Note: the PDK is modified. The flow below ran on IHP SG13G2 with a modified .lib file, in which the cells' delays, pin capacitances and power were randomly rescaled. The results are therefore not those of the original IHP SG13G2. The other PDK files (.lef, .gds, wire RC) are unchanged.

File: src/rtl/poly_cmd_writer.sv
// rtl/poly_cmd_writer.sv - host instruction writer: data tokens then packed command word into input FIFOs
// Optional build macro: POLY_CMD_ARGCHECK_EN (reject opcodes above 3 and EVB with b=0)
module poly_cmd_writer #(
  parameter int word_size = 16
) (
  input  logic                 clk,
  input  logic                 rst,
  input  logic                 cmd_valid,
  input  logic [7:0]           cmd_instr,
  input  logic [2:0]           cmd_arg1,
  input  logic [4:0]           cmd_arg2,
  output logic                 cmd_ready,
  input  logic                 data_valid,
  input  logic [word_size-1:0] data_in,
  output logic                 data_ready,
  input  logic [word_size-1:0] free_fifo_data,
  input  logic [word_size-1:0] free_fifo_command,
  output logic                 wr_en_fifo_data,
  output logic [word_size-1:0] data_out,
  output logic                 wr_en_fifo_command,
  output logic [word_size-1:0] command_out,
  output logic                 busy,
  output logic                 done,
  output logic                 err
);

  typedef enum logic [1:0] {IDLE, DATA, CMD, ERROR} state_t;

  state_t               state, state_nxt;
  logic [word_size-1:0] cmd_word;
  logic [5:0]           remaining;
  logic [5:0]           count;
  logic                 illegal;

  // Token count and legality of the instruction currently offered by the host
  always_comb begin
    count   = 6'd0;
    illegal = 1'b0;
    case (cmd_instr)
      8'd0:    count = {1'b0, cmd_arg2} + 6'd1;
      8'd1:    count = 6'd1;
      8'd2:    count = {1'b0, cmd_arg2};
      default: count = 6'd0;
    endcase
`ifdef POLY_CMD_ARGCHECK_EN
    illegal = (cmd_instr > 8'd3) || ((cmd_instr == 8'd2) && (cmd_arg2 == 5'd0));
`else
    illegal = 1'b0;
`endif
  end

  // Next-state and handshake/strobe outputs; everything held inactive while rst is high
  always_comb begin
    state_nxt          = state;
    cmd_ready          = 1'b0;
    data_ready         = 1'b0;
    wr_en_fifo_data    = 1'b0;
    wr_en_fifo_command = 1'b0;
    done               = 1'b0;
    err                = 1'b0;
    busy               = (state != IDLE);
    case (state)
      IDLE: begin
        cmd_ready = 1'b1;
        if (cmd_valid) begin
          if (illegal)            state_nxt = ERROR;
          else if (count == 6'd0) state_nxt = CMD;
          else                    state_nxt = DATA;
        end
      end
      DATA: begin
        data_ready      = (free_fifo_data != '0);
        wr_en_fifo_data = data_valid && data_ready;
        if (wr_en_fifo_data && (remaining == 6'd1)) state_nxt = CMD;
      end
      CMD: begin
        wr_en_fifo_command = (free_fifo_command != '0);
        done               = wr_en_fifo_command;
        if (wr_en_fifo_command) state_nxt = IDLE;
      end
      ERROR: begin
        err       = 1'b1;
        state_nxt = IDLE;
      end
      default: state_nxt = IDLE;
    endcase
    if (rst) begin
      state_nxt          = IDLE;
      cmd_ready          = 1'b0;
      data_ready         = 1'b0;
      wr_en_fifo_data    = 1'b0;
      wr_en_fifo_command = 1'b0;
      done               = 1'b0;
      err                = 1'b0;
      busy               = 1'b0;
    end
  end

  // Data tokens pass straight through; the command word is the latched instruction
  always_comb begin
    data_out    = data_in;
    command_out = rst ? '0 : cmd_word;
  end

  // State, latched command word and remaining-token counter
  always_ff @(posedge clk) begin
    if (rst) begin
      state     <= IDLE;
      cmd_word  <= '0;
      remaining <= 6'd0;
    end else begin
      state <= state_nxt;
      if ((state == IDLE) && cmd_valid) begin
        cmd_word  <= {cmd_instr, cmd_arg1, cmd_arg2};
        remaining <= count;
      end else if (wr_en_fifo_data) begin
        remaining <= remaining - 6'd1;
      end
    end
  end

endmodule
File: config.mk
export PLATFORM = ihp-sg13g2
export DESIGN_NAME = poly_cmd_writer
export DESIGN_NICKNAME = d
export VERILOG_FILES = /design/src/rtl/poly_cmd_writer.sv
export SDC_FILE = /design/constraint.sdc
export NUM_CORES = 1
export LEC_CHECK = 0
export ABC_AREA = 1
export BUFFER_PORTS_ARGS = -buffer_cell sg13g2_buf_2
export CAP_MARGIN = 20
export CORE_ASPECT_RATIO = 1.1
export CORE_MARGIN = 22
export CORE_UTILIZATION = 48
export CTS_CLUSTER_DIAMETER = 80
export CTS_CLUSTER_SIZE = 7
export DETAILED_ROUTE_END_ITERATION = 10
export LIB_FILES = /design/modified/sg13g2_stdcell_typ_1p20V_25C.lib
export PLACE_DENSITY = 0.85
export SYNTH_ARGS = -nofsm -noshare
export SYNTH_HDL_FRONTEND = slang
export SYNTH_SLANG_ARGS = --single-unit
File: constraint.sdc
create_clock -name clk -period 1.9 [get_ports clk]
set_input_delay 0.475 -clock clk [delete_from_list [all_inputs] [get_ports clk]]
set_output_delay 0.475 -clock clk [all_outputs]
set_load 0.1 [all_outputs]
File: ihp-sg13g2_excerpts/config.mk
# Some lines of ihp-sg13g2/config.mk
# A value set with ?= is a default, which the design's own settings replace.
export DONT_USE_CELLS += \
sg13g2_lgcp_1 \
sg13g2_sighold \
sg13g2_slgcp_1 \
sg13g2_dfrbp_2
export IO_PLACER_V ?= Metal2
export IO_PLACER_H ?= Metal3
export MIN_ROUTING_LAYER    ?= Metal2
export MAX_ROUTING_LAYER    ?= Metal5
File: ihp-sg13g2_excerpts/tech.lef
# Some lines of ihp-sg13g2/lef/sg13g2_tech.lef
LAYER Metal2
  TYPE ROUTING ;
  DIRECTION VERTICAL ;
  PITCH 0.48 ;
  WIDTH 0.20 ;
END Metal2
LAYER Metal3
  TYPE ROUTING ;
  DIRECTION HORIZONTAL ;
  PITCH 0.42 ;
  WIDTH 0.20 ;
END Metal3
LAYER Metal4
  TYPE ROUTING ;
  DIRECTION VERTICAL ;
  PITCH 0.48 ;
  WIDTH 0.20 ;
END Metal4
LAYER Metal5
  TYPE ROUTING ;
  DIRECTION HORIZONTAL ;
  PITCH 0.42 ;
  WIDTH 0.20 ;
END Metal5
# Some lines of ihp-sg13g2/lef/sg13g2_stdcell.lef
SITE CoreSite
  CLASS CORE ;
  SIZE 0.48 BY 3.78 ;
END CoreSite
File: ihp-sg13g2_excerpts/setRC.tcl
# Some lines of ihp-sg13g2/setRC.tcl
# Resistance in kohm and capacitance in pF, per um of wire. Final timing uses extracted values instead.
set_layer_rc -layer Metal2 -resistance 2.53519E-03 -capacitance 1.69121E-04
set_layer_rc -layer Metal3 -resistance 1.54329E-03 -capacitance 1.82832E-04
set_layer_rc -layer Metal4 -resistance 6.31424E-04 -capacitance 1.66454E-04
set_layer_rc -layer Metal5 -resistance 6.84051E-04 -capacitance 8.57431E-05
set_wire_rc -signal -resistance 2.07259E-03 -capacitance 1.73072E-04
set_wire_rc -clock -resistance 2.48603E-03 -capacitance 1.44812E-04
File: ihp-sg13g2_excerpts/modified/cells.lib
/* Modified .lib (not the original IHP SG13G2 values) */
/* An excerpt, not the whole library; the values are the modified ones that the flow read. Cells:
   for some kinds of gate, the type with the most total area after synthesis of the first run. Some
   cells of the worst setup path after synthesis of the first run are included. Some of that path's
   arcs have their delay table, with only the index points near the path's slews and loads. Where
   several tables fit an arc's edges, the slowest sets its delay; tables that set no delay on this
   path are left out. The other tables are samples, cut to their first index points. Everything else
   is left out. */
/* /design/modified/sg13g2_stdcell_typ_1p20V_25C.lib (modified) */
library (sg13g2_stdcell_typ_1p20V_25C) {
  delay_model : table_lookup;
  capacitive_load_unit (1,pf);
  leakage_power_unit : "1pW";
  time_unit : "1ns";
  voltage_unit : "1V";
  input_threshold_pct_fall : 50;
  input_threshold_pct_rise : 50;
  nom_voltage : 1.2;
  output_threshold_pct_fall : 50;
  output_threshold_pct_rise : 50;
  slew_lower_threshold_pct_fall : 20;
  slew_lower_threshold_pct_rise : 20;
  slew_upper_threshold_pct_fall : 80;
  slew_upper_threshold_pct_rise : 80;
  power_lut_template (POWER_7x7ds1) {
    variable_1 : input_transition_time;
    variable_2 : total_output_net_capacitance;
  }
  lu_table_template (TIMING_DELAY_7x7ds1) {
    variable_1 : input_net_transition;
    variable_2 : total_output_net_capacitance;
  }
  power_lut_template (passive_POWER_7x1ds1) {
    variable_1 : input_transition_time;
  }
  cell (sg13g2_a21oi_1) {
    area : 9.072;
    cell_leakage_power : 105.319;
    pin (Y) {
      direction : "output";
      function : "!((A1*A2)+B1)";
      max_capacitance : 0.3;
      timing () {
        related_pin : "B1";
        timing_sense : negative_unate;
        timing_type : combinational;
        when : "(A1 * !A2)";
        cell_rise (TIMING_DELAY_7x7ds1) {
          index_1 ("0.0186, 0.0966");
          index_2 ("0.0648, 0.108");
          values ( \
            "0.580686, 0.927836", \
            "0.63065, 0.978357" \
          );
        }
      }
    }
    pin (A1) {
      direction : "input";
      capacitance : 0.0030742;
    }
    pin (A2) {
      direction : "input";
      capacitance : 0.00311048;
    }
    pin (B1) {
      direction : "input";
      capacitance : 0.00293586;
    }
  }
  cell (sg13g2_and2_1) {
    area : 9.072;
    cell_leakage_power : 162.38;
    pin (X) {
      direction : "output";
      function : "(A*B)";
      max_capacitance : 0.3;
      timing () {
        related_pin : "A";
        timing_sense : positive_unate;
        timing_type : combinational;
        cell_rise (TIMING_DELAY_7x7ds1) {
          index_1 ("0.0186, 0.0966, 0.174");
          index_2 ("0.001, 0.0234");
          values ( \
            "0.0682864, 0.139134", \
            "0.101442, 0.173292", \
            "0.123199, 0.195901" \
          );
        }
      }
    }
    pin (A) {
      direction : "input";
      capacitance : 0.00292394;
    }
    pin (B) {
      direction : "input";
      capacitance : 0.00291654;
    }
  }
  cell (sg13g2_buf_1) {
    area : 7.2576;
    cell_leakage_power : 89.3568;
    pin (X) {
      direction : "output";
      function : "A";
      max_capacitance : 0.3;
      timing () {
        related_pin : "A";
        timing_sense : positive_unate;
        timing_type : combinational;
        cell_rise (TIMING_DELAY_7x7ds1) {
          index_1 ("0.0186, 0.0966, 0.174, 0.3294, 0.6408, 1.263");
          index_2 ("0.001, 0.0234, 0.039, 0.0648, 0.108");
          values ( \
            "0.0735573, 0.170666, 0.235159, 0.341612, 0.519434", \
            "0.122802, 0.220857, 0.285455, 0.391741, 0.569836", \
            "0.153606, 0.252753, 0.317228, 0.423693, 0.601549", \
            "0.196704, 0.300002, 0.364355, 0.47034, 0.647987", \
            "0.254643, 0.368532, 0.432333, 0.538183, 0.71517", \
            "0.332646, 0.466455, 0.53014, 0.635145, 0.812372" \
          );
        }
      }
    }
    pin (A) {
      direction : "input";
      capacitance : 0.00305558;
    }
  }
  cell (sg13g2_dfrbpq_1) {
    area : 48.9888;
    cell_leakage_power : 367.572;
    pin (Q) {
      direction : "output";
      function : "IQ";
      max_capacitance : 0.3;
      timing () {
        related_pin : "CLK";
        timing_sense : non_unate;
        timing_type : rising_edge;
        cell_rise (TIMING_DELAY_7x7ds1) {
          index_1 ("0.0186, 0.0966, 0.174");
          index_2 ("0.001, 0.0234");
          values ( \
            "0.161001, 0.228203", \
            "0.199699, 0.267493", \
            "0.226139, 0.293807" \
          );
        }
      }
    }
    pin (CLK) {
      direction : "input";
      capacitance : 0.00274198;
      internal_power () {
        rise_power (passive_POWER_7x1ds1) {
          index_1 ("0.0186, 0.0966, 0.174");
          values ( \
            "0.0124829, 0.0120464, 0.0120762" \
          );
        }
      }
    }
    pin (D) {
      direction : "input";
      capacitance : 0.00140542;
    }
    pin (RESET_B) {
      direction : "input";
      capacitance : 0.00503579;
    }
    ff (IQ,IQN) {
      clear : "RESET_B'";
      clocked_on : "CLK";
      next_state : "D";
    }
  }
  cell (sg13g2_inv_1) {
    area : 5.4432;
    cell_leakage_power : 76.2339;
    pin (Y) {
      direction : "output";
      function : "!(A)";
      max_capacitance : 0.3;
      timing () {
        related_pin : "A";
        timing_sense : negative_unate;
        timing_type : combinational;
        cell_rise (TIMING_DELAY_7x7ds1) {
          index_1 ("0.0186, 0.0966");
          index_2 ("0.001, 0.0234");
          values ( \
            "0.0217986, 0.0899907", \
            "0.0422234, 0.135022" \
          );
        }
      }
      internal_power () {
        related_pin : "A";
        rise_power (POWER_7x7ds1) {
          index_1 ("0.0186, 0.0966, 0.174");
          index_2 ("0.001, 0.0234");
          values ( \
            "0.00103249, 0.00132772", \
            "0.00103219, 0.00116338", \
            "0.00115695, 0.0011255" \
          );
        }
      }
    }
    pin (A) {
      direction : "input";
      capacitance : 0.00381371;
    }
  }
  cell (sg13g2_nand2_1) {
    area : 7.2576;
    cell_leakage_power : 51.1847;
    pin (Y) {
      direction : "output";
      function : "!(A*B)";
      max_capacitance : 0.3;
      timing () {
        related_pin : "B";
        timing_sense : negative_unate;
        timing_type : combinational;
        cell_fall (TIMING_DELAY_7x7ds1) {
          index_1 ("0.174, 0.3294");
          index_2 ("0.001, 0.0234, 0.039");
          values ( \
            "0.0946831, 0.25134, 0.337923", \
            "0.118186, 0.31691, 0.414328" \
          );
        }
      }
      internal_power () {
        related_pin : "B";
        rise_power (POWER_7x7ds1) {
          index_1 ("0.0186, 0.0966");
          index_2 ("0.001, 0.0234");
          values ( \
            "0.00210997, 0.00226955", \
            "0.00194495, 0.00212231" \
          );
        }
      }
    }
    pin (A) {
      direction : "input";
      capacitance : 0.00294365;
    }
    pin (B) {
      direction : "input";
      capacitance : 0.00303768;
    }
  }
  cell (sg13g2_nor2_1) {
    area : 7.2576;
    cell_leakage_power : 90.3866;
    pin (Y) {
      direction : "output";
      function : "!(A+B)";
      max_capacitance : 0.3;
      timing () {
        related_pin : "A";
        timing_sense : negative_unate;
        timing_type : combinational;
        cell_rise (TIMING_DELAY_7x7ds1) {
          index_1 ("0.0186, 0.0966");
          index_2 ("0.001, 0.0234, 0.039");
          values ( \
            "0.0704725, 0.290501, 0.441329", \
            "0.110226, 0.342787, 0.494123" \
          );
        }
      }
    }
    pin (A) {
      direction : "input";
      capacitance : 0.00374004;
    }
    pin (B) {
      direction : "input";
      capacitance : 0.00359044;
    }
  }
  cell (sg13g2_o21ai_1) {
    area : 9.072;
    cell_leakage_power : 115.242;
    pin (Y) {
      direction : "output";
      function : "!((A1+A2)*B1)";
      max_capacitance : 0.3;
      timing () {
        related_pin : "A1";
        timing_sense : negative_unate;
        timing_type : combinational;
        cell_rise (TIMING_DELAY_7x7ds1) {
          index_1 ("0.0186, 0.0966, 0.174");
          index_2 ("0.001, 0.0234");
          values ( \
            "0.0795414, 0.266116", \
            "0.113464, 0.304678", \
            "0.135522, 0.33768" \
          );
        }
      }
    }
    pin (A1) {
      direction : "input";
      capacitance : 0.00354013;
    }
    pin (A2) {
      direction : "input";
      capacitance : 0.00350763;
    }
    pin (B1) {
      direction : "input";
      capacitance : 0.00337011;
    }
  }
  cell (sg13g2_or4_1) {
    area : 14.5152;
    cell_leakage_power : 84.3941;
    pin (X) {
      direction : "output";
      function : "(A+B+C+D)";
      max_capacitance : 0.3;
      timing () {
        related_pin : "A";
        timing_sense : positive_unate;
        timing_type : combinational;
        cell_rise (TIMING_DELAY_7x7ds1) {
          index_1 ("0.0186, 0.0966, 0.174");
          index_2 ("0.001, 0.0234, 0.039");
          values ( \
            "0.08106, 0.164629, 0.217651", \
            "0.132756, 0.216142, 0.269182", \
            "0.168479, 0.253346, 0.306193" \
          );
        }
      }
    }
    pin (A) {
      direction : "input";
      capacitance : 0.00282076;
    }
    pin (B) {
      direction : "input";
      capacitance : 0.00272189;
    }
    pin (C) {
      direction : "input";
      capacitance : 0.00268619;
    }
    pin (D) {
      direction : "input";
      capacitance : 0.0025967;
    }
  }
  cell (sg13g2_tiehi) {
    area : 7.2576;
    cell_leakage_power : 69.0987;
    pin (L_HI) {
      direction : "output";
      function : "1";
    }
  }
  cell (sg13g2_xnor2_1) {
    area : 14.5152;
    cell_leakage_power : 132.442;
    pin (Y) {
      direction : "output";
      function : "!(A^B)";
      max_capacitance : 0.3;
      timing () {
        related_pin : "A";
        timing_sense : non_unate;
        timing_type : combinational;
        cell_rise (TIMING_DELAY_7x7ds1) {
          index_1 ("0.0186, 0.0966, 0.174");
          index_2 ("0.001, 0.0234");
          values ( \
            "0.0728908, 0.249796", \
            "0.109797, 0.292901", \
            "0.132723, 0.330132" \
          );
        }
      }
    }
    pin (A) {
      direction : "input";
      capacitance : 0.00652128;
    }
    pin (B) {
      direction : "input";
      capacitance : 0.00590244;
    }
  }
}
(results with the modified .lib)
### Cells and area after synthesis of the first run, for the excerpt's cell types

Instances and area:

| library cell | number | area (µm²) |
|---|---|---|
| dfrbpq_1 | 24 | 1175.7 |
| nand2_1 | 48 | 348.4 |
| inv_1 | 45 | 244.9 |
| o21ai_1 | 27 | 244.9 |
| a21oi_1 | 20 | 181.4 |
| buf_1 | 22 | 159.7 |
| nor2_1 | 14 | 101.6 |
| xnor2_1 | 6 | 87.1 |
| and2_1 | 5 | 45.4 |
| or4_1 | 3 | 43.5 |
| tiehi | 1 | 7.3 |
| other types (14) | 61 | 644.1 |
| total | 276 | 3284.1 |

### Slew, load and delay along the worst setup path after synthesis of the first run

No wires, ideal clock.

| start of the path | value |
|---|---|
| path kind | input-to-output |
| input arrival | 0.4750 ns |

Arcs:

| library cell | pins | edges | input slew (ns) | load capacitance (pF) | cell delay (ns) |
|---|---|---|---|---|---|
| inv_1 | A->Y | fall->rise | 0.0000 | 0.0093 | 0.0400 |
| buf_1 | A->X | rise->rise | 0.0444 | 0.0337 | 0.2298 |
| nand2_1 | B->Y | rise->fall | 0.2148 | 0.0029 | 0.1148 |
| a21oi_1 | B1->Y | fall->rise | 0.0676 | 0.1031 | 0.9201 |
| buf_1 | A->X | rise->rise | 1.1980 | 0.1000 | 0.7694 |

| end of the path | value |
|---|---|
| arrival | 2.5491 ns |
| data required time | 1.4250 ns |
| setup slack | -1.1241 ns |

(results with the modified .lib)
==> results.md, run 1 <==
* Clk sinks at 24
* Hold Fails Final Rpt at 0
* Outcome: completed
* Worst-path maximum fanout at 2
* Die Ht at 130.8 um
* Crit Reg-Reg Startpoint: state[1]$_SDFFE_PP0P_
* WP buf/inv at 2
* Top cell type's share of synthesized area at 35.80%
* Routed via count at 1852
* Critical Path RT at 1420 ps
* Clock Latency Late Sink at 320 ps
* Slowest-stage cell, CP: buf_2
* Synth Area per Inst at 11.90 um2
* Post-synthesis cell count at 276
* VDD IR max at 3.028 mV
* Area Growth Syn to Fin at 28.73%
* Crit Reg-Reg Endpoint: remaining[2]$_SDFFE_PP0P_
* Cell mode on critical path: buf_2
* Dpl cells at 366
* CORE AREA at 0.006546 mm2
* Flops & latches, synth at 24
* CP Cell Sequence: buf_2 -> or4_1 -> nor2_2 -> a21oi_2 -> buf_2
* Final Non-Filler Cells at 372
* Hold Path Class: register to register
* Setup Skew at 5.847 ps
* Fin. max-slew vios at 0
* Wire per inst at 20.06 um
* TritonCTS Buffers at 5
* Detail Route Antenna Nets at 0
* Mapped cell area at 0.003284 mm2
* Nature of the critical path endpoint: primary output
* Die Wd at 122.9 um
* CTS H-tree depth at 2
* Final nets at 442
* Initial DRC Count at 72
* Clk slew on worst S/H paths at 70 ps
* Antenna Diode Count at 0
* Worst setup endpoint: wr_en_fifo_command
* CP startpoint: free_fifo_command[11]
* PwrDens at 317.2 mW/mm2
* Avg Vias per Cell at 4.978
* DRT Pass-1 Iters at 4
* IO Pins at 107
* Post-layout min period at 1890 ps
* Max-fanout violation count at 0
* Share of post-route cells with drive strength above 1 at 32.53%
* Main area contributors after synthesis: dfrbpq_1 (36%), nand2_1 (11%), inv_1 (7.5%)
* # DRC at 0
* Clock Path Buffers at 2
* Fmax at 0.5290 GHz
* CP delay by family, top: buffers and inverters
* Cts-stage hold buffer count at 0
* Worst-margin pin slew at 328.0 ps
* Hpwl dp at 6384 um
* Die area at 0.01606 mm2
* Count of final setup violators at 0
* Pin count of the biggest net entering global routing at 9
* RSZ-0062 raised after global routing: yes
* Post-synthesis sequential area ratio at 35.80%
* Initial Util at 50.17%
* Worst hold stages at 2
* Final Cycle Share at 99.50%
* Yosys warns at 1
* CP Data Arrival Time at 1420 ps
* CP Class: input pin to primary output
* Filler cell count at 393
* GRT overflow at 0
* MaxCap Viol Count at 0
* Relative slew slack at 86.92%
* Buffers added on ports at 74
* Clk root buf: buf_4
* DRT Wirelength at 7462 um
* R2r worst-path depth at 10
* CTS tree: built
* Max incr delay on CP at 320 ps
* Initial antenna violation count at 0
* Number of global-route vias before repair at 1900
* P_leak at 170.2 nW
* Global-route wire length before repair at 11660 um
* Row cnt at 22
* Yosys cell types at 25
* Tap Cells at 0
* Worst reg2reg setup slack at 260 ps
* Total Power at 1.341 mW
* GRT Total Usage at 6.397%
* RePlAce Congestion at 0.5787
* WP depth at 5
* Largest area contributor in the netlist: dfrbpq_1
* CP Launch Type: input pin
-- worst reg2reg max path, stage by stage, from the launching register on --
cell,delay [ps]
dfrbpq_2,240
nand2b_2,170
nor2_2,120
nand3_1,220
buf_1,180
buf_1,130
nand2_2,140
nand2_1,100
o21ai_1,70
nand2_1,100
inv_1,50
-- power breakdown --
| group | internal, mW | total, mW | switching [mW] |
|---|---|---|---|
| combinational | 0.101 | 0.288 | 0.187 |
| clock | 0.103 | 0.217 | 0.114 |
| sequential | 0.817 | 0.836 | 0.0192 |
| total | 1.02 | 1.34 | 0.320 |
-- cells in the final DEF, fill, tap and decap left out, types with 6 or more instances in the layout --
cell type / count
o21ai_1: 27
xnor2_1: 6
buf_1: 14
nor2_1: 12
nand2_1: 47
nand2_2: 11
buf_2: 72
nand3_1: 11
nor2_2: 11
a21oi_1: 19
dfrbpq_1: 23
inv_1: 43
tiehi: 24
nand4_1: 8
buf_4: 11
-- metrics by stage --
step	util (%)	setup WS, ps	hold slack [ps]	setup TNS (ps)	cell area, um2
3_5_place_dp	62.69	-37.95	312.9	-37.95	4104
2_1_floorplan	-	-192.6	296.9	-192.6	3502
4_1_cts	64.38	0.3557	333.5	0	4215
3_3_place_gp	62.69	-14.61	307.1	-14.61	4104
6_report	64.58	9.547	329.5	0	4228
5_1_grt	64.58	-43.02	355.4	-90.72	4228
-- repair_timing --
item                       in CTS  in global routing
gates resized for setup         3                  6
setup buffers                   3                  0
hold endpoints to repair        0                  0
setup endpoints to repair       1                 12
pin swaps                       1                  2
-- per-layer routing --
| metal | global-route usage, % | vias to the layer above | part of all wire (%) | routed length, um |
|---|---|---|---|---|
| Metal3 | 9.093 | 16 | 41 | 3049 |
| Metal4 | 0.05821 | 0 | 1.2 | 87 |
| Metal5 | 0 | - | 0 | 0 |
| Metal1 | - | 1041 | - | - |
| Metal2 | 17.58 | 795 | 58 | 4325 |
-- cell type report --
cell class              instances  area (um2)  area share, %
inverters                      50       292.1          6.910
multi-input cells             176        1646          38.93
repair buffers                 93       865.5          20.47
flip-flops and latches         24        1178          27.85
tie cells                      24       174.2          4.120
clock buffers                   5       72.58          1.717
-- state kept, by name, summed over array words and instances (netlist names) --
| signal | flops |
|---|---|
| cmd_word | 16 |
| remaining | 6 |
| state | 2 |
-- Yosys cell counts --
cell type	instances
inv_4	1
and2_1	5
xnor2_1	6
xor2_1	1
a21oi_2	4
dfrbpq_1	24
inv_1	45
o21ai_1	27
buf_2	3
nor2_1	14
nand3b_1	2
nand2_1	48
buf_1	22
inv_2	4
and2_2	1
nand3_1	11
or4_1	3
nand2b_2	1
nand4_1	8
nand2_2	10
a21oi_1	20
and4_1	1
nand2b_1	5
nor2_2	9
tiehi	1
-- worst min-delay path by stage --
stage                                    from                        end
floorplan           cmd_word[12]$_SDFFE_PP0P_  cmd_word[12]$_SDFFE_PP0P_
global placement     cmd_word[4]$_SDFFE_PP0P_   cmd_word[4]$_SDFFE_PP0P_
detailed placement   cmd_word[4]$_SDFFE_PP0P_   cmd_word[4]$_SDFFE_PP0P_
CTS                  cmd_word[6]$_SDFFE_PP0P_   cmd_word[6]$_SDFFE_PP0P_
global route         cmd_word[6]$_SDFFE_PP0P_   cmd_word[6]$_SDFFE_PP0P_
finish              cmd_word[12]$_SDFFE_PP0P_  cmd_word[12]$_SDFFE_PP0P_
-- kinds of logic after synthesis --
group	synth area share (%)
and+or+nand+nor	31.77
buffers and inverters	14.36
AOI/OAI and AO/OA	14.75
DFF	35.80
xor gates and xnor gates	3.094
other	0.2210
(Power assumes the default switching activity.)
==> inputs of run 2 (changes only) <==
--- a/config.mk
+++ b/config.mk
@@ -10,12 +10,13 @@
 export CAP_MARGIN = 20
 export CORE_ASPECT_RATIO = 1.1
 export CORE_MARGIN = 22
-export CORE_UTILIZATION = 48
+export CORE_UTILIZATION = 43
+export CTS_BUF_LIST = sg13g2_buf_8 sg13g2_buf_16
 export CTS_CLUSTER_DIAMETER = 80
 export CTS_CLUSTER_SIZE = 7
 export DETAILED_ROUTE_END_ITERATION = 10
 export LIB_FILES = /design/modified/sg13g2_stdcell_typ_1p20V_25C.lib
-export PLACE_DENSITY = 0.85
+export PLACE_DENSITY = 0.8
 export SYNTH_ARGS = -nofsm -noshare
 export SYNTH_HDL_FRONTEND = slang
 export SYNTH_SLANG_ARGS = --single-unit
==> constraint.sdc (replaced) <==
create_clock -name clk -period 1.64 [get_ports clk]
set_input_delay 0.41 -clock clk [delete_from_list [all_inputs] [get_ports clk]]
set_output_delay 0.41 -clock clk [all_outputs]
set_load 0.1 [all_outputs]
(results with the modified .lib)
==> run 2 against run 1 <==
  * The flow now finishes with violations (negative setup slack)
  * Die area increased by 7.5%
  * Routed wire length grew 6.8%
  * Combinational power up 43%
  * Global-route usage down 0.25 points
  * Clock power increased by 80%
  * Worst setup slack got worse by 140 ps
  * Non-clock buffer count grew 13
  * Cell count is 3.5% higher
  * Critical path type unchanged
  * Critical endpoint unchanged
==> results.md, run 2 (synthesized netlist as in run 1, its figures left out) <==
* Worst hold slack at 323.5 ps (-5.992 ps)
* Metal2 wire length at 4765 um (+10%)
* Max-fanout violation count at 0 (unchanged)
* RePlAce Congestion at 0.5998 (+3.6%)
* PwrDens at 360.3 mW/mm2 (+14%)
* P_leak at 219.6 nW (+29%)
* Post-layout min period at 1767 ps
* Outcome: finished, violations left
* Tap Cells at 0 (unchanged)
* Die area at 0.01727 mm2 (+7.5%)
* Final Cycle Share at 107.7%
* VDD IR max at 4.692 mV (+55%)
* Failing checks: negative setup slack
* Worst reg2reg setup slack at 100 ps (-160 ps)
* Clock Path Buffers at 2 (unchanged)
* Detail Route Antenna Nets at 0 (unchanged)
* CP delay by family, top: simple AND/OR/NAND/NOR gates
* Largest register FFs at 16 (unchanged)
* Fin. max-slew vios at 0 (unchanged)
* Commonest non-fill, non-tap cell in the layout: buf_2
* PnR worst setup slack at -126.9 ps (-136.5 ps)
* GRT Total Usage at 6.144% (-0.25 points)
* TritonCTS Buffers at 5 (unchanged)
* Row cnt at 24 (+9.1%)
* Initial DRC Count at 135 (+88%)
* Antenna Diode Count at 0 (unchanged)
* CTS tree: built
* GRT overflow at 0 (unchanged)
* Clk sinks at 24 (unchanged)
* CP Class: input pin to primary output
* Crit Reg-Reg Startpoint: state[0]$_SDFFE_PP0P_
* Hold Path Class: register to register
* WP depth at 5 (unchanged)
* Metal4 WL at 191 um (+120%)
* Clk root buf: buf_8
* Multi-input combinational cell area at 0.001669 mm2 (+1.4%)
* Pin count of the biggest net entering global routing at 9 (unchanged)
* Cts-stage hold buffer count at 0 (unchanged)
* Clk slew on worst S/H paths at 40 ps (-30 ps)
* R2r worst-path depth at 8 (-2)
* # DRC at 0 (unchanged)
* Initial Util at 43.59% (-6.6 points)
* CP Cell Sequence: buf_16 -> or4_1 -> nor2_2 -> a21oi_2 -> buf_8
* Biggest register: cmd_word
* Final nets at 455 (+2.9%)
* Commonest cells after routing, fill and taps aside: buf_2 (52), nand2_1 (43), inv_1 (34)
* Max incr delay on CP at 270 ps (-50 ps)
* Setup Skew at 3.453 ps (-2.394 ps)
* Global-route wire length before repair at 11760 um (+0.87%)
* WP buf/inv at 2 (unchanged)
* Worst hold stages at 2 (unchanged)
* Hold Fails Final Rpt at 0 (unchanged)
* Number of global-route vias before repair at 1912 (+0.63%)
* Initial antenna violation count at 0 (unchanged)
* Routed via count at 1969 (+6.3%)
* Crit Reg-Reg Endpoint: remaining[3]$_SDFFE_PP0P_
* Hold Crit Start: cmd_word[1]$_SDFFE_PP0P_
* Slowest-stage cell, CP: or4_1
* Regs by FF count: cmd_word x16, remaining x6, state x2
* Hpwl dp at 6261 um (-1.9%)
* CTS H-tree depth at 2 (unchanged)
* Die Wd at 127.3 um (+3.6%)
* Buffers added on ports at 74 (unchanged)
* Nature of the critical path endpoint: primary output
* Clock Latency Late Sink at 230 ps (-90 ps)
* Fmax at 0.5660 GHz
* Wire per inst at 20.69 um (+3.2%)
* DRT Wirelength at 7967 um (+6.8%)
* Die Ht at 135.7 um (+3.8%)
* Metal3 Routed Length at 3011 um (-1.2%)
* Hold Path End: cmd_word[1]$_SDFFE_PP0P_
* Avg Vias per Cell at 5.114 (+2.7%)
* Worst-margin pin slew at 325.9 ps (-2.080 ps)
* Worst-path maximum fanout at 2 (unchanged)
* RSZ-0062 raised after global routing: yes
* CORE AREA at 0.007533 mm2 (+15%)
* DRT Pass-1 Iters at 4 (unchanged)
* CP Data Arrival Time at 1360 ps (-60 ps)
* Area Growth Syn to Fin at 50.11%
* Filler cell count at 378 (-3.8%)
* CP Launch Type: input pin
* Critical Path RT at 1230 ps (-190 ps)
* Share of post-route cells with drive strength above 1 at 36.62% (+4.1 points)
* IO Pins at 107 (unchanged)
* Register Area at 0.001178 mm2 (unchanged)
* MaxCap Viol Count at 0 (unchanged)
* Relative slew slack at 87.00% (about the same)
* Count of final setup violators at 5 (+5)
* Utilization after layout at 65.44% (+0.86 points)
-- run 2: cell count changes in the layout (fill, tap and decap cells not counted), moves of 4 or more --
cell     before  now
buf_8         1   23
buf_2        72   52
buf_1        14   23
inv_1        43   34
buf_16        0    7
inv_2         5   12
buf_4        11    6
nand2_1      47   43
nand2_2      11   15
-- run 2: repair_timing --
item | in CTS | in global routing
setup endpoints to repair | 23 | 24
pin swaps | 7 | 12
resized for setup | 33 | 24
setup buffers | 4 | 4
-- run 2: power by group --
group	internal, mW	total [mW]	switching, mW
Sequential	0.952	0.974	0.0219
Combinational	0.179	0.411	0.232
Clock	0.238	0.391	0.153
-- run 2: routing by layer --
metal | global-route usage [%] | vias up | part of all wire (%)
Metal1 | - | 1064 | -
Metal2 | 17.07 | 863 | 60
Metal3 | 8.589 | 42 | 38
Metal4 | 0.05598 | 0 | 2.4
Metal5 | 0 | - | 0
-- run 2: worst max path at each step --
stage / start / endpoint / slack (ps)
final: free_fifo_command[4] / wr_en_fifo_command / -130
after global routing: free_fifo_command[4] / wr_en_fifo_command / -180
after CTS: free_fifo_command[13] / wr_en_fifo_command / -90
after detailed placement: rst / wr_en_fifo_command / -180
after global placement: rst / command_out[13] / -140
after floorplan: free_fifo_command[2] / wr_en_fifo_command / -320
-- run 2: per-stage QoR --
stage | cell area [um2] | total power, mW | cells | TNS (ps) | setup WS, ps
floorplan | 3518 | 1.285 | 299 | -322.6 | -322.6
global placement | 4267 | 1.322 | 375 | -2236 | -139.1
detailed placement | 4267 | 1.330 | 375 | -2550 | -180.0
CTS | 4676 | 1.752 | 384 | -208.2 | -85.67
global route | 4930 | 1.833 | 385 | -1119 | -184.6
finish | 4930 | 1.776 | 385 | -342.9 | -126.9
-- run 2: worst register-to-register path: stages, from the launching register on --
cell and delay, ps:
dfrbpq_1 280, nand2b_2 120, nor2_2 120, nand3_1 200
buf_2 210, nand2_2 140, buf_1 170, nand2_2 70
a21oi_2 90
-- run 2: cell type report --
cell class	instances	area share, %
flip-flops and latches	24	23.89
tie cells	24	3.533
multi-input cells	176	33.86
inverters	50	6.551
clock buffers	5	2.392
repair buffers	106	29.78
